===== src/rtl/mdu_pkg.sv =====
// Shared definitions for the RV32M multiply/divide unit: funct3 op codes and FSM encoding.
package mdu_pkg;

    localparam logic [2:0] MUL    = 3'b000;
    localparam logic [2:0] MULH   = 3'b001;
    localparam logic [2:0] MULHSU = 3'b010;
    localparam logic [2:0] MULHU  = 3'b011;
    localparam logic [2:0] DIV    = 3'b100;
    localparam logic [2:0] DIVU   = 3'b101;
    localparam logic [2:0] REM    = 3'b110;
    localparam logic [2:0] REMU   = 3'b111;

    typedef enum logic [1:0] {
        IDLE = 2'd0,
        BUSY = 2'd1,
        DONE = 2'd2
    } mdu_state_e;

endpackage


===== src/rtl/mdu_divider.sv =====
// Iterative unsigned restoring divider, one quotient bit per step.
// quotient/remainder show the values the registers take if this cycle steps.
module mdu_divider #(
    parameter int XLEN = 32
) (
    input  logic            clk,
    input  logic            rst,
    input  logic            load,
    input  logic            step,
    input  logic [XLEN-1:0] dividend,
    input  logic [XLEN-1:0] divisor,
    output logic [XLEN-1:0] quotient,
    output logic [XLEN-1:0] remainder
);

    logic [XLEN-1:0] quo_reg;
    logic [XLEN-1:0] rem_reg;
    logic [XLEN-1:0] dsr_reg;
    logic [XLEN:0]   trial;
    logic [XLEN:0]   diff;
    logic            fits;
    logic [XLEN-1:0] quo_next;
    logic [XLEN-1:0] rem_next;

    // The partial remainder is always below the divisor, so a failed trial fits in XLEN bits.
    assign trial    = {rem_reg, quo_reg[XLEN-1]};
    assign diff     = trial - {1'b0, dsr_reg};
    assign fits     = ~diff[XLEN];
    assign rem_next = fits ? diff[XLEN-1:0] : trial[XLEN-1:0];
    assign quo_next = {quo_reg[XLEN-2:0], fits};

    assign quotient  = quo_next;
    assign remainder = rem_next;

    always_ff @(posedge clk or posedge rst) begin
        if (rst) begin
            quo_reg <= '0;
            rem_reg <= '0;
            dsr_reg <= '0;
        end else if (load) begin
            quo_reg <= dividend;
            rem_reg <= '0;
            dsr_reg <= divisor;
        end else if (step) begin
            quo_reg <= quo_next;
            rem_reg <= rem_next;
        end
    end

endmodule


===== src/rtl/ex_mdu.sv =====
// Iterative RV32M multiply/divide unit at the EX end of ID/EX; stalls upstream until done.
// Define MDU_FAST_MUL_EN for single-cycle MUL* ops (DIV/REM stay iterative).
module ex_mdu
    import mdu_pkg::*;
#(
    parameter int XLEN = 32
) (
    input  logic            clk,
    input  logic            rst,
    input  logic            start,
    input  logic [2:0]      funct3,
    input  logic [XLEN-1:0] op_a,
    input  logic [XLEN-1:0] op_b,
    input  logic            kill,
    output logic            stall,
    output logic            busy,
    output logic            result_valid,
    output logic [XLEN-1:0] result
);

    localparam int              CW       = $clog2(XLEN);
    localparam logic [CW-1:0]   LAST_CNT = CW'(XLEN - 1);
    localparam logic [XLEN-1:0] INT_MIN  = {1'b1, {(XLEN-1){1'b0}}};

    mdu_state_e        state_reg;
    logic [CW-1:0]     cnt_reg;
    logic [2:0]        funct3_reg;
    logic              neg_reg;
    logic [XLEN-1:0]   mcand_reg;
    logic [2*XLEN-1:0] prod_reg;
    logic [XLEN-1:0]   result_reg;
    logic              result_valid_reg;

    logic              a_signed, b_signed, a_neg, b_neg, neg_next;
    logic [XLEN-1:0]   a_mag, b_mag;
    logic              div_zero, div_ovf, special;
    logic [XLEN-1:0]   special_res;
    logic [XLEN:0]     mul_sum;
    logic [2*XLEN-1:0] prod_step;
    logic [XLEN-1:0]   quotient, remainder, mul_res, div_res;

    function automatic logic [XLEN-1:0] mul_fix(input logic [2*XLEN-1:0] p,
                                                input logic neg, input logic [2:0] f);
        logic [2*XLEN-1:0] s;
        s = neg ? -p : p;
        case (f)
            MULH, MULHSU, MULHU: mul_fix = s[2*XLEN-1:XLEN];
            default:             mul_fix = s[XLEN-1:0];
        endcase
    endfunction

    // Operate on magnitudes; the recorded sign is applied once at the end.
    assign a_signed = (funct3 != MULHU) && (funct3 != DIVU) && (funct3 != REMU);
    assign b_signed = a_signed && (funct3 != MULHSU);
    assign a_neg    = a_signed & op_a[XLEN-1];
    assign b_neg    = b_signed & op_b[XLEN-1];
    assign a_mag    = a_neg ? -op_a : op_a;
    assign b_mag    = b_neg ? -op_b : op_b;
    assign neg_next = (funct3 == REM) ? a_neg : (a_neg ^ b_neg);

    assign div_zero    = (op_b == '0);
    assign div_ovf     = ((funct3 == DIV) || (funct3 == REM)) && (op_a == INT_MIN) && (op_b == '1);
    assign special     = funct3[2] && (div_zero || div_ovf);
    assign special_res = div_zero ? (funct3[1] ? op_a : '1) : (funct3[1] ? '0 : INT_MIN);

    // Shift-add multiply: the multiplier sits in the low half and shifts out as the product shifts in.
    assign mul_sum   = {1'b0, prod_reg[2*XLEN-1:XLEN]} + (prod_reg[0] ? {1'b0, mcand_reg} : '0);
    assign prod_step = {mul_sum, prod_reg[XLEN-1:1]};
    assign mul_res   = mul_fix(prod_step, neg_reg, funct3_reg);
    assign div_res   = funct3_reg[1] ? (neg_reg ? -remainder : remainder)
                                     : (neg_reg ? -quotient  : quotient);

`ifdef MDU_FAST_MUL_EN
    logic [2*XLEN-1:0] fast_prod;
    assign fast_prod = {{XLEN{1'b0}}, a_mag} * {{XLEN{1'b0}}, b_mag};
`endif

    mdu_divider #(.XLEN(XLEN)) u_divider (
        .clk      (clk),
        .rst      (rst),
        .load     ((state_reg == IDLE) && start),
        .step     ((state_reg == BUSY) && funct3_reg[2]),
        .dividend (a_mag),
        .divisor  (b_mag),
        .quotient (quotient),
        .remainder(remainder)
    );

    always_ff @(posedge clk or posedge rst) begin
        if (rst) begin
            state_reg        <= IDLE;
            cnt_reg          <= '0;
            funct3_reg       <= '0;
            neg_reg          <= 1'b0;
            mcand_reg        <= '0;
            prod_reg         <= '0;
            result_reg       <= '0;
            result_valid_reg <= 1'b0;
        end else begin
            result_valid_reg <= 1'b0;
            if (kill) begin
                state_reg <= IDLE;
            end else begin
                case (state_reg)
                    IDLE: if (start) begin
                        funct3_reg <= funct3;
                        neg_reg    <= neg_next;
                        mcand_reg  <= a_mag;
                        prod_reg   <= {{XLEN{1'b0}}, b_mag};
                        cnt_reg    <= '0;
                        if (special) begin
                            state_reg        <= DONE;
                            result_valid_reg <= 1'b1;
                            result_reg       <= special_res;
`ifdef MDU_FAST_MUL_EN
                        end else if (!funct3[2]) begin
                            state_reg        <= DONE;
                            result_valid_reg <= 1'b1;
                            result_reg       <= mul_fix(fast_prod, neg_next, funct3);
`endif
                        end else begin
                            state_reg <= BUSY;
                        end
                    end
                    BUSY: begin
                        cnt_reg <= cnt_reg + CW'(1);
                        if (!funct3_reg[2]) prod_reg <= prod_step;
                        if (cnt_reg == LAST_CNT) begin
                            state_reg        <= DONE;
                            result_valid_reg <= 1'b1;
                            result_reg       <= funct3_reg[2] ? div_res : mul_res;
                        end
                    end
                    // start still shows the finished instruction here, so it is ignored.
                    DONE:    state_reg <= IDLE;
                    default: state_reg <= IDLE;
                endcase
            end
        end
    end

    assign busy         = (state_reg == BUSY);
    assign stall        = ((state_reg == IDLE) && start && !kill) || (state_reg == BUSY);
    assign result_valid = result_valid_reg;
    assign result       = result_reg;

endmodule

===== config.mk =====
export PLATFORM = asap7
export DESIGN_NAME = ex_mdu
export DESIGN_NICKNAME = d
export VERILOG_FILES = /design/src/rtl/mdu_pkg.sv /design/src/rtl/mdu_divider.sv /design/src/rtl/ex_mdu.sv
export SDC_FILE = /design/constraint.sdc
export NUM_CORES = 1
export LEC_CHECK = 0
export ABC_CLOCK_PERIOD_IN_PS = 1600
export BUFFER_PORTS_ARGS = -buffer_cell BUFx4_ASAP7_75t_R
export CORE_UTILIZATION = 63
export CORNER = BC
export CTS_BUF_LIST = BUFx4_ASAP7_75t_R
export CTS_CLUSTER_DIAMETER = 10
export DETAILED_ROUTE_END_ITERATION = 8
export HOLD_SLACK_MARGIN = 8.0
export PLACE_DENSITY = 0.83
export SLEW_MARGIN = 25
export SYNTH_ARGS = -nofsm -noshare
export SYNTH_HDL_FRONTEND = slang
export SYNTH_SLANG_ARGS = --single-unit

===== constraint.sdc =====
# times in ps, capacitances in fF
create_clock -name clk -period 1600 [get_ports clk]
set_input_delay 0 -clock clk [delete_from_list [all_inputs] [get_ports clk]]
set_output_delay 0 -clock clk [all_outputs]
set_load 1 [all_outputs]

==> results of run 1 <==
## through the flow
stage	power [mW]	hold WS, ps	setup WS [ps]	instance area, sq um
2_1_floorplan	1.59	4.88	999	361
3_3_place_gp	1.72	25.4	1027	362
3_5_place_dp	1.74	25.2	1017	362
4_1_cts	1.97	8.23	1018	394
5_1_grt	2.05	8.02	991	397
6_report	2.01	12.1	1006	397
## path summary, 6_finish.rpt
kind / slack [ps] / to / startpoint / depth (start not counted)
max in group asynchronous: 1486 / state_reg[0] / rst / 9
min in group asynchronous: 14 / prod_reg[24] / rst / 8
min reg2reg: 39 / result[13] / result[13] / 1
max: 1006 / result[11] / op_a[0] / 21
max reg2reg: 1007 / result[21] / u_divider.quo_reg[31] / 16
min: 12 / prod_reg[13] / op_b[13] / 6
## synthesized netlist by cell type (20+ instances only)
library cell,instances
OA21x2_ASAP7_75t_R,167
AO221x1_ASAP7_75t_R,35
NOR2x1_ASAP7_75t_R,74
DFFASRHQNx1_ASAP7_75t_R,236
OAI22x1_ASAP7_75t_R,79
OA22x2_ASAP7_75t_R,20
OAI21x1_ASAP7_75t_R,50
XOR2x2_ASAP7_75t_R,72
AND2x2_ASAP7_75t_R,150
XNOR2x2_ASAP7_75t_R,216
BUFx2_ASAP7_75t_R,195
AND4x1_ASAP7_75t_R,58
OR5x1_ASAP7_75t_R,27
NAND2x1_ASAP7_75t_R,166
OR4x1_ASAP7_75t_R,46
OR2x2_ASAP7_75t_R,75
AND5x1_ASAP7_75t_R,22
INVx1_ASAP7_75t_R,196
AO32x1_ASAP7_75t_R,21
AOI21x1_ASAP7_75t_R,61
OA211x2_ASAP7_75t_R,88
OR3x1_ASAP7_75t_R,102
AO21x1_ASAP7_75t_R,269
MAJx2_ASAP7_75t_R,26
AND3x1_ASAP7_75t_R,127
## metal layers
metal	GRT usage, %	vias to the layer above	share of wire [%]	wire (microns)
M4	6.38	395	18	1820
M1	-	10600	-	-
M3	37.4	3307	49	5040
M6	0	2	0.20	21
M5	4.49	22	3.9	400
M2	41.5	16700	29	2990
M7	0.112	-	0.068	7
## cells by family after synthesis
family | count (synthesis) | share of synthesized area, %
AO/OA/AOI/OAI | 896 | 30.0
AND/OR/NAND/NOR | 872 | 23.1
other | 1 | 0.0125
buffers and inverters | 409 | 7.01
flip-flops | 236 | 25.5
XOR/XNOR | 288 | 13.2
adder cells (fa/ha/maj) | 28 | 1.09
## final cells by class
class	instances	area [sq um]	area share (%)
clock inverter	11	0.642	0.162
tap	174	5.07	1.28
multi-input combinational	2084	237	59.7
tie	236	10.3	2.60
sequential	236	89.5	22.6
clock buffer	61	6.23	1.57
timing repair buffer	478	39.5	9.97
inverter	197	8.66	2.18
## power by group through the flow
| stage | clock [mW] | sequential [mW] | combinational (mW) |
|---|---|---|---|
| 2_1_floorplan | 0 | 0.415 | 1.18 |
| 3_3_place_gp | 0 | 0.501 | 1.22 |
| 3_5_place_dp | 0 | 0.504 | 1.23 |
| 4_1_cts | 0.180 | 0.500 | 1.29 |
| 5_1_grt | 0.189 | 0.511 | 1.35 |
| 6_report | 0.183 | 0.506 | 1.32 |
## cells in the final DEF (no fill, tap or decap), types with 75 or more instances in the layout
cell	count
NAND2x1_ASAP7_75t_R	165
BUFx4_ASAP7_75t_R	166
AO21x1_ASAP7_75t_R	269
OAI22x1_ASAP7_75t_R	79
OR2x2_ASAP7_75t_R	75
INVx1_ASAP7_75t_R	195
OA21x2_ASAP7_75t_R	167
OA211x2_ASAP7_75t_R	88
AND2x2_ASAP7_75t_R	150
DFFASRHQNx1_ASAP7_75t_R	236
XNOR2x2_ASAP7_75t_R	216
OR3x1_ASAP7_75t_R	102
TIEHIx1_ASAP7_75t_R	236
BUFx2_ASAP7_75t_R	354
AND3x1_ASAP7_75t_R	127
## critical path, delay by kind of cell
kind / cells / cell delay [ps]
AOI/OAI and AO/OA: 4 / 82
buffers and inverters: 7 / 160
and+or+nand+nor: 10 / 400
## repair_timing
| action | CTS | global route |
|---|---|---|
| resized for setup | 0 | 0 |
| endpoints found under the hold margin | 218 | 60 |
| hold buffers | 347 | 7 |
==> implementation parameters, run 1 <==
Parameter                              Value

Run status
  Result of the run    finished, final reports clean

Die
  Starting utilization of the core area    63.4%
  Floorplan die height    25.6 microns
  Floorplan die area    655 sq um
  Area inside the core boundary    553 sq um
  Boundary pin count    106
  Number of standard-cell rows in the floorplan    87
  Die Span X    25.6 microns

Power and ir drop
  Clock group share of total power    9.1%
  Power share of the sequential group    25.1%
  Net switching power of the design    0.897 mW
  Combinational fraction of design power    65.8%
  Leakage component of the power    239 nW
  Internal portion of total power    1.12 mW
  Sw Share    44.6%
  Worst vdd rail ir drop    1.98 mV
  Pwr per Cell Area    5080 nW/um^2

STA
  Slew headroom    35.5%
  Setup violators final    0
  Setup repair after global routing missed its margin    no
  Final setup skew    5.25 ps
  Number of endpoints with negative hold slack in the final report    0
  Min Clock Period, post-route    594 ps
  Setup Total Neg Slack    0 ps
  Total count of max-transition violations in the final report    0
  Period utilization    37.1%
  Upper clock frequency limit    1.68 GHz
  Least-Margin Pin Slew    207 ps

Hold path
  Worst hold-check path type    input port to flip-flop

Route
  Antenna-violating nets left    0
  Wire length per cell after detailed routing    2.95 microns
  Final routed DRC violation total    0
  Total wire length    10300 microns
  First DRT Iteration DRCs    944
  Ratio of routed vias to standard cells    8.93
  Overall via count from detail_route    31000
  TritonRoute pass-1 iters    4

Finish
  Share of final-layout standard cells stronger than drive strength 1    43.2%
  Number of flip-flops in the largest register    64
  Layout filler cell count    2672
  Final-stage net count    3350
  Area Overhead vs Synth    13.1%
  Filler-free cell count of the finished design    3477
  Number of inserted diodes    0
  Post-layout utilization of the core    71.7%

Synthesis
  Post-synth top area share    25.5%
  Cell accounting for the most synthesized area    DFFASRHQNx1_ASAP7_75t_R
  Post-synth design cell area    350 sq um
  Number of synthesized register bits    236
  Main synth FF type    DFFASRHQNx1_ASAP7_75t_R
  Async S/R FF share, synth    100%
  Number of distinct library cells after synthesis    45
  Cells after synthesis    2730
  Yosys warns    1
  Top post-synthesis cells by area    DFFASRHQNx1_ASAP7_75t_R (26%), XNOR2x2_ASAP7_75t_R (9.9%), AO21x1_ASAP7_75t_R (6.7%), OA21x2_ASAP7_75t_R (4.9%), NAND2x1_ASAP7_75t_R (4.1%)
  Avg Synthesized Cell Area    0.128 sq um
  Sequential element share of the synthesized area    25.5%

Setup path
  Data arrival time of the critical path    664 ps
  Crit start category    input port
  Crit path cell chain    BUFx2 > BUFx2 > BUFx2 > BUFx4 > BUFx2 > BUFx2 > OR5x1 > OR4x1 > OR5x1 > OR4x1 > OR4x1 > OR4x1 > OR3x1 > OR4x1 > OAI21x1 > AO21x1 > NAND2x2 > INVx2 > AND3x1 > OAI21x1 > OA21x2
  Standard cell with the maximum stage delay on the critical path    INVx2_ASAP7_75t_R
  Endpoint type of the worst setup path    flip-flop
  Maximum fanout count along the critical path    40
  Req. time, crit path    1670 ps
  Worst setup path class    input port to flip-flop
  CP max stage delay    74 ps

Clock network
  Num CTS Buffers    44
  Clock-pin slew of the registers on the worst-case setup and hold paths    13 ps
  Number of clock sinks    236
  Post-CTS Setup Inserts    0
  CTS tree    done
  Buffer levels on the longest clock path    3
  CTS H-tree depth    2
  Clock tree root driver cell    BUFx4_ASAP7_75t_R
  Insertion delay to the later sink of the worst-skew pair    78 ps

Placement
  Cell count after placement    3046
  DP Wirelength    7130 microns
  Global placement routability congestion    0.673
  Port bufs    105

Global route
  Total track usage    18.4%
  Via count of the first global-routing pass    26600
  Pin count of the biggest net entering global routing    133
  Remaining global-route overflow    0
  Global-route wire length before repair    15000 microns

Job
  Count of max-cap constraint violations    0
No activity file was read; power rests on OpenSTA's default activity.
==> inputs of run 2 (changes only) <==
ABC_CLOCK_PERIOD_IN_PS = 542   (was 1600)
CORE_UTILIZATION = 58   (was 63)
PLACE_DENSITY = 0.81   (was 0.83)
clock period = 542 ps   (was 1600 ps; I/O delays follow)
==> implementation parameters, run 2 (same netlist as run 1, synthesis figures left out) <==
Parameter                              Value

Clock network
  Post-CTS Setup Inserts    0 (unchanged)
  Clock-pin slew of the registers on the worst-case setup and hold paths    14 ps (was 13 ps)
  CTS tree    done (unchanged)
  CTS H-tree depth    2 (unchanged)
  Insertion delay to the later sink of the worst-skew pair    78 ps (about the same)
  Buffer levels on the longest clock path    3 (unchanged)
  Post-CTS Resized    0 (unchanged)
  Clock tree root driver cell    BUFx4_ASAP7_75t_R (unchanged)
  Number of clock sinks    236 (unchanged)
  Num CTS Buffers    44 (unchanged)

Finish
  Share of final-layout standard cells stronger than drive strength 1    43.6% (was 43.2%)
  Number of inserted diodes    0 (unchanged)
  Area Overhead vs Synth    13.8% (was 13.1%)
  Most common cell after layout, fill and taps aside    BUFx2_ASAP7_75t_R (unchanged)
  Top library cells by usage in the layout, fill and taps aside    BUFx2_ASAP7_75t_R (359), AO21x1_ASAP7_75t_R (269), DFFASRHQNx1_ASAP7_75t_R (236), TIEHIx1_ASAP7_75t_R (236), XNOR2x2_ASAP7_75t_R (216) (was BUFx2_ASAP7_75t_R (354), AO21x1_ASAP7_75t_R (269), DFFASRHQNx1_ASAP7_75t_R (236), TIEHIx1_ASAP7_75t_R (236), XNOR2x2_ASAP7_75t_R (216))
  Final-stage net count    3373 (was 3350)
  Layout filler cell count    2883 (was 2672)
  Number of flip-flops in the largest register    64 (unchanged)

STA
  Fin Hold WS    13.3 ps (was 12.1 ps)
  Total count of max-transition violations in the final report    0 (unchanged)
  Setup Total Neg Slack    0 ps (unchanged)
  Upper clock frequency limit    1.94 GHz
  Setup repair after global routing missed its margin    no (unchanged)
  Slew headroom    26.2% (was 35.5%)
  Final setup skew    5.47 ps (was 5.25 ps)
  Period utilization    94.9%
  Final setup margin    27.8 ps (was 1006 ps)
  Setup violators final    0 (unchanged)
  Least-Margin Pin Slew    236 ps (was 207 ps)
  Min Clock Period, post-route    514 ps
  Number of endpoints with negative hold slack in the final report    0 (unchanged)

Placement
  DP Wirelength    7290 microns (was 7130 microns)
  Port bufs    105 (unchanged)
  Setup slack at placement    46.0 ps (was 1017 ps)
  Global placement routability congestion    0.681 (was 0.673)

Power and ir drop
  Combinational fraction of design power    66.1% (was 65.8%)
  Power share of the sequential group    24.7% (was 25.1%)
  Pwr per Cell Area    14900 nW/um^2 (was 5080 nW/um^2)
  Internal portion of total power    3.31 mW (was 1.12 mW)
  Leakage component of the power    241 nW (was 239 nW)
  Total power    5.94 mW (was 2.01 mW)
  Clock group share of total power    9.2% (was 9.1%)
  Net switching power of the design    2.63 mW (was 0.897 mW)
  Sw Share    44.3% (was 44.6%)
  Worst vdd rail ir drop    4.03 mV (was 1.98 mV)

Die
  Boundary pin count    106 (unchanged)
  Die Span X    26.6 microns (was 25.6 microns)
  Starting utilization of the core area    58.8% (was 63.4%)
  Floorplan die height    26.6 microns (was 25.6 microns)
  Area inside the core boundary    596 sq um (was 553 sq um)
  Floorplan die area    707 sq um (was 655 sq um)
  Number of standard-cell rows in the floorplan    90 (was 87)

Setup path
  Standard cell with the maximum stage delay on the critical path    DFFASRHQNx1_ASAP7_75t_R (was INVx2_ASAP7_75t_R)
  CP max stage delay    59 ps (was 74 ps)
  Maximum fanout count along the critical path    20 (was 40)
  Data arrival time of the critical path    577 ps (was 664 ps)
  Worst setup path class    flip-flop to flip-flop (was input port to flip-flop)
  Req. time, crit path    605 ps (was 1670 ps)
  Crit start category    flip-flop (was input port)
  Endpoint type of the worst setup path    flip-flop (unchanged)
  Crit path cell chain    XNOR2x2 > AND2x2 > AND3x4 > AND2x2 > AND3x1 > AOI211x1 > XNOR2x2 > BUFx3 > OR3x1 > AOI221x1 > AND5x1 > AOI21x1 > OR5x1 > NAND3x1 > OA22x2 (was BUFx2 > BUFx2 > BUFx2 > BUFx4 > BUFx2 > BUFx2 > OR5x1 > OR4x1 > OR5x1 > OR4x1 > OR4x1 > OR4x1 > OR3x1 > OR4x1 > OAI21x1 > AO21x1 > NAND2x2 > INVx2 > AND3x1 > OAI21x1 > OA21x2)

Route
  Overall via count from detail_route    31100 (was 31000)
  Ratio of routed vias to standard cells    8.86 (was 8.93)
  First DRT Iteration DRCs    937 (was 944)
  Final routed DRC violation total    0 (unchanged)
  Total wire length    10400 microns (was 10300 microns)
  Wire length per cell after detailed routing    2.96 microns (was 2.95 microns)
  Antenna-violating nets left    0 (unchanged)
  TritonRoute pass-1 iters    7 (was 4)

Global route
  Pin count of the biggest net entering global routing    73 (was 133)
  Global-route wire length before repair    15200 microns (was 15000 microns)
  Total track usage    17.1% (was 18.4%)
  Remaining global-route overflow    0 (unchanged)
  Via count of the first global-routing pass    26500 (was 26600)

Job
  Count of max-cap constraint violations    0 (unchanged)

Hold path
  Worst hold-check path type    input port to flip-flop (unchanged)

Run status
  Result of the run    finished, final reports clean (unchanged)
[run 2: cell count changes in the layout (fill, tap and decap cells not counted), sizes merged]
cell,previous run,this run
BUF,539,563
[run 2: final timing paths]
kind,startpoint,to,slack [ps],depth (start not counted)
setup reg to reg,u_divider.rem_reg[21],result[28],28,15
min in group asynchronous,rst,result_valid,22,9
max in group asynchronous,rst,prod_reg[35],431,11
setup / recovery,u_divider.rem_reg[21],result[28],28,15
hold reg to reg,result[18],result[18],40,1
hold / removal,op_a[6],u_divider.quo_reg[6],13,7
[run 2: timing repair]
item | CTS | global route
endpoints found under the hold margin | 238 | 1
hold buffers | 358 | 1
endpoints found under the setup margin | 0 | 0
[run 2: per-stage QoR]
| stage | instances | util, % | area (sq um) |
|---|---|---|---|
| after floorplan | 2965 | - | 361 |
| after global placement | 3071 | 61.2 | 365 |
| after detailed placement | 3071 | 61.2 | 365 |
| after CTS | 3502 | 66.8 | 398 |
| after global routing | 3507 | 67.0 | 399 |
| final | 3507 | 67.0 | 399 |
[run 2: final cells by class]
cell class / instances / area [sq um] / area share (%)
Multi-Input combinational cell: 2084 / 237 / 59.3
Sequential cell: 236 / 89.5 / 22.4
Timing Repair Buffer: 501 / 41.6 / 10.4
Tie cell: 236 / 10.3 / 2.59
Inverter: 197 / 8.66 / 2.17
Clock buffer: 62 / 6.33 / 1.59
Tap cell: 180 / 5.25 / 1.32
Clock inverter: 11 / 0.656 / 0.164
[run 2: metal layers]
layer  wire (microns)  GRT usage [%]  vias to the layer above
M2               3090           38.4                    16800
M7                  0              0                        -
M4               1770           5.50                      300
M5                348           3.78                        9
M1                  -              -                    10700
M6                 11              0                        0
M3               5140           35.6                     3258
[run 2: critical path: cells and delay by family, from the launching register on]
family	cells	cell delay (ps)
buffers and inverters	1	35
DFF	1	59
xor gates and xnor gates	2	77
and+or+nand+nor	8	220
AOI/OAI and AO/OA	4	94
[run 2: power groups by stage]
stage / combinational, mW / sequential [mW] / clock [mW]
after detailed placement: 3.66 / 1.47 / 0
after CTS: 3.84 / 1.45 / 0.538
after global routing: 4.01 / 1.48 / 0.566
after global placement: 3.62 / 1.46 / 0
after floorplan: 3.48 / 1.23 / 0
final: 3.92 / 1.47 / 0.543
==> inputs of run 3 (changes only) <==
HOLD_SLACK_MARGIN = default   (was 8.0)
MAX_ROUTING_LAYER = M5   (was default)
SYNTH_HIERARCHICAL = 1   (was default)
SYNTH_MINIMUM_KEEP_SIZE = 0   (was default)
==> implementation parameters, run 3 <==
Parameter                              Value

Run status
  Result of the run    finished, violations left (was finished, final reports clean)
  Violated checks    setup timing

Power and ir drop
  Internal portion of total power    3.93 mW (was 3.31 mW)
  Combinational fraction of design power    71.5% (was 66.1%)
  Clock group share of total power    7.9% (was 9.2%)
  Sw Share    42.9% (was 44.3%)
  Total power    6.89 mW (was 5.94 mW)
  Power share of the sequential group    20.6% (was 24.7%)
  Leakage component of the power    265 nW (was 241 nW)
  Pwr per Cell Area    16600 nW/um^2 (was 14900 nW/um^2)
  Worst vdd rail ir drop    5.49 mV (was 4.03 mV)
  Net switching power of the design    2.95 mW (was 2.63 mW)

Setup path
  Maximum fanout count along the critical path    4 (was 20)
  Most common cell on crit path    OR3x1_ASAP7_75t_R
  Crit start category    flip-flop (unchanged)
  CP max stage delay    43 ps (was 59 ps)
  Depth of the worst register-to-register path    26 (was 15)
  Req. time, crit path    601 ps (was 605 ps)
  Worst setup path class    flip-flop to flip-flop (unchanged)
  Kind of cell with the highest combined delay on the critical path    simple AND/OR/NAND/NOR gates (unchanged)
  Endpoint type of the worst setup path    flip-flop (unchanged)
  Data arrival time of the critical path    668 ps (was 577 ps)
  Crit path buf inv count    3 (was 1)
  Depth of the critical timing path with buffers and inverters included    26 (was 15)
  Standard cell with the maximum stage delay on the critical path    DFFASRHQNx1_ASAP7_75t_R (unchanged)

Placement
  Placed Instance Area    385 sq um (was 365 sq um)
  Port bufs    105 (unchanged)
  Global placement routability congestion    0.710 (was 0.681)
  Setup slack at placement    -54.2 ps (was 46.0 ps)
  DP Wirelength    7330 microns (was 7290 microns)

Synthesis
  Number of distinct library cells after synthesis    48 (was 45)
  Yosys warns    33 (was 1)
  Number of synthesized register bits    236 (unchanged)
  Async S/R FF share, synth    100% (unchanged)
  Avg Synthesized Cell Area    0.124 sq um (was 0.128 sq um)
  Post-synth top area share    25.0% (was 25.5%)
  Most common cell in the netlist    AO21x1_ASAP7_75t_R (unchanged)
  Main synth FF type    DFFASRHQNx1_ASAP7_75t_R (unchanged)
  Top cells by instance count after synthesis    AO21x1_ASAP7_75t_R (266), OA21x2_ASAP7_75t_R (239), DFFASRHQNx1_ASAP7_75t_R (236) (was AO21x1_ASAP7_75t_R (269), DFFASRHQNx1_ASAP7_75t_R (236), XNOR2x2_ASAP7_75t_R (216))
  Sequential element share of the synthesized area    25.0% (was 25.5%)
  Top post-synthesis cells by area    DFFASRHQNx1_ASAP7_75t_R (25%), XNOR2x2_ASAP7_75t_R (10%), OA21x2_ASAP7_75t_R (6.8%), AO21x1_ASAP7_75t_R (6.5%), NAND2x1_ASAP7_75t_R (5.5%) (was DFFASRHQNx1_ASAP7_75t_R (26%), XNOR2x2_ASAP7_75t_R (9.9%), AO21x1_ASAP7_75t_R (6.7%), OA21x2_ASAP7_75t_R (4.9%), NAND2x1_ASAP7_75t_R (4.1%))
  Post-synth design cell area    358 sq um (was 350 sq um)
  Cells after synthesis    2883 (was 2730)
  Cell accounting for the most synthesized area    DFFASRHQNx1_ASAP7_75t_R (unchanged)

Die
  Floorplan die area    721 sq um (was 707 sq um)
  Area inside the core boundary    609 sq um (was 596 sq um)
  Die Span X    26.8 microns (was 26.6 microns)
  Number of standard-cell rows in the floorplan    91 (was 90)
  Floorplan die height    26.8 microns (was 26.6 microns)
  Starting utilization of the core area    58.8% (about the same)
  Boundary pin count    106 (unchanged)

Global route
  M2 Use GR    38.1% (was 38.4%)
  Pin count of the biggest net entering global routing    92 (was 73)
  Total track usage    21.5% (was 17.1%)
  Via count of the first global-routing pass    27600 (was 26500)
  Most used routing layer    M2 (unchanged)
  M3 layer usage reported by global route    34.6% (was 35.6%)
  Global-route wire length before repair    15400 microns (was 15200 microns)
  Remaining global-route overflow    0 (unchanged)
  Global-route track usage on M4    4.58% (was 5.50%)

Finish
  Post-layout utilization of the core    68.2% (was 67.0%)
  Most common cell after layout, fill and taps aside    BUFx2_ASAP7_75t_R (unchanged)
  Area Overhead vs Synth    16.0% (was 13.8%)
  Final-stage net count    3621 (was 3373)
  Final design instance area without fill    415 sq um (was 399 sq um)
  Top library cells by usage in the layout, fill and taps aside    BUFx2_ASAP7_75t_R (294), AO21x1_ASAP7_75t_R (266), OA21x2_ASAP7_75t_R (239) (was BUFx2_ASAP7_75t_R (359), AO21x1_ASAP7_75t_R (269), DFFASRHQNx1_ASAP7_75t_R (236), TIEHIx1_ASAP7_75t_R (236), XNOR2x2_ASAP7_75t_R (216))
  Number of inserted diodes    0 (unchanged)
  Number of flip-flops in the largest register    64 (unchanged)
  Share of final-layout standard cells stronger than drive strength 1    47.6% (was 43.6%)

STA
  Min Clock Period, post-route    609 ps (was 514 ps)
  Period utilization    112% (was 94.9%)
  Final setup margin    -67.0 ps (was 27.8 ps)
  Least-Margin Pin Slew    272 ps (was 236 ps)
  Slew headroom    15.0% (was 26.2%)
  Final setup skew    6.09 ps (was 5.47 ps)
  Setup violators final    16 (was 0)
  Number of endpoints with negative hold slack in the final report    0 (unchanged)
  Upper clock frequency limit    1.64 GHz (was 1.94 GHz)
  Total count of max-transition violations in the final report    0 (unchanged)
  Setup repair after global routing missed its margin    yes (was no)

Route
  Ratio of routed vias to standard cells    8.37 (was 8.86)
  Final routed DRC violation total    0 (unchanged)
  Antenna-violating nets left    0 (unchanged)
  TritonRoute pass-1 iters    6 (was 7)
  Overall via count from detail_route    31400 (was 31100)
  Total wire length    10200 microns (was 10400 microns)
  First DRT Iteration DRCs    952 (was 937)
  Wire length per cell after detailed routing    2.72 microns (was 2.96 microns)

Clock network
  Clock tree root driver cell    BUFx4_ASAP7_75t_R (unchanged)
  Num CTS Buffers    47 (was 44)
  CTS H-tree depth    2 (unchanged)
  Number of clock sinks    236 (unchanged)
  Insertion delay to the later sink of the worst-skew pair    77 ps (was 78 ps)
  CTS tree    done (unchanged)
  Buffer levels on the longest clock path    3 (unchanged)
  Clock-pin slew of the registers on the worst-case setup and hold paths    14 ps (about the same)

Hold path
  Worst hold path stage count    6 (was 7)
  Worst hold-check path type    input port to flip-flop (unchanged)

Job
  Count of max-cap constraint violations    0 (unchanged)
-- run 3: cell count changes after synthesis, moves of 21 or more --
| cell | delta |
|---|---|
| OA21x2_ASAP7_75t_R | +72 |
| BUFx2_ASAP7_75t_R | +30 |
| NAND2x1_ASAP7_75t_R | +58 |
| AND4x1_ASAP7_75t_R | -22 |
| OAI21x1_ASAP7_75t_R | -22 |
| OR3x1_ASAP7_75t_R | +27 |
| OA211x2_ASAP7_75t_R | +49 |
| AO221x2_ASAP7_75t_R | +21 |
| AND3x1_ASAP7_75t_R | -32 |
| NOR2x1_ASAP7_75t_R | +26 |
| OAI22x1_ASAP7_75t_R | -45 |
| INVx1_ASAP7_75t_R | +35 |
-- run 3: through the flow --
stage	std cells	setup TNS, ps	hold slack (ps)
floorplan	3117	-1159	2.30
global placement	3373	-465	28.4
detailed placement	3373	-472	28.7
CTS	3753	-535	0.0223
global route	3758	-786	0.0307
finish	3758	-676	4.19
-- run 3: power by group through the flow --
stage | sequential, mW | clock, mW | combinational, mW
CTS | 1.41 | 0.545 | 4.82
floorplan | 1.24 | 0 | 4.22
finish | 1.42 | 0.547 | 4.93
global placement | 1.41 | 0 | 4.62
detailed placement | 1.42 | 0 | 4.67
global route | 1.43 | 0.572 | 5.04
-- run 3: logic make-up after synthesis --
family                     count (synthesis)  synth area share, %
adders and majority gates                 25                0.957
AOI/OAI and AO/OA                        896                 28.0
and+or+nand+nor                          947                 24.4
DFF                                      236                 25.0
buffers and inverters                    472                 7.88
xor gates and xnor gates                 305                 13.7
other                                      2               0.0244
-- run 3: what timing repair did --
item,in CTS,in global routing
gates cloned,1,0
pin swaps,33,11
setup buffers,12,4
endpoints found under the setup margin,14,19
hold buffers,292,2
endpoints found under the hold margin,277,2
gates resized for setup,2,2
-- run 3: final cells by class --
type	count	area, sq um
Tie cell	236	10.3
Clock inverter	16	0.933
Inverter	233	10.3
Multi-Input combinational cell	2173	241
Fill cell	2950	194
Sequential cell	236	89.5
Tap cell	182	5.31
Clock buffer	61	6.23
Timing Repair Buffer	620	52.2
Timing Repair inverter	1	0.0437
-- run 3: worst paths after layout --
kind / from / to / slack [ps]
setup / recovery: u_divider/dsr_reg[0] / result[30] / -67
hold / removal: op_b[17] / u_divider/dsr_reg[17] / 4
setup reg to reg: u_divider/dsr_reg[0] / result[30] / -67
hold reg to reg: result[30] / result[30] / 40
max in group asynchronous: rst / prod_reg[32] / 421
min in group asynchronous: rst / u_divider/quo_reg[30] / 6
-- run 3: per-layer routing --
| metal | wire (microns) | vias to the layer above |
|---|---|---|
| M4 | 1690 | 274 |
| M1 | - | 11200 |
| M3 | 5070 | 3022 |
| M6 | 0 | 0 |
| M7 | 0 | - |
| M2 | 3160 | 16900 |
| M5 | 288 | 0 |
-- run 3: worst reg2reg max path, stage delays in order, from the launching register on --
cell and delay [ps]:
DFFASRHQNx1_ASAP7_75t_R 43, INVx1_ASAP7_75t_R 11, AND2x2_ASAP7_75t_R 18, FAx1_ASAP7_75t_R 19
MAJx2_ASAP7_75t_R 26, OA211x2_ASAP7_75t_R 26, NOR2x2_ASAP7_75t_R 11, OA21x2_ASAP7_75t_R 19
AO211x2_ASAP7_75t_R 20, AOI211x1_ASAP7_75t_R 26, INVx3_ASAP7_75t_R 13, BUFx6f_ASAP7_75t_R 15
AND2x4_ASAP7_75t_R 16, XNOR2x2_ASAP7_75t_R 25, OR5x1_ASAP7_75t_R 29, OR4x1_ASAP7_75t_R 29
OR4x1_ASAP7_75t_R 30, OR4x1_ASAP7_75t_R 36, OR3x1_ASAP7_75t_R 27, OR3x1_ASAP7_75t_R 24
OR3x1_ASAP7_75t_R 22, AND2x2_ASAP7_75t_R 16, XNOR2x2_ASAP7_75t_R 18, OA211x2_ASAP7_75t_R 21
OR3x1_ASAP7_75t_R 21, AO21x1_ASAP7_75t_R 19, AOI22x1_ASAP7_75t_R 11
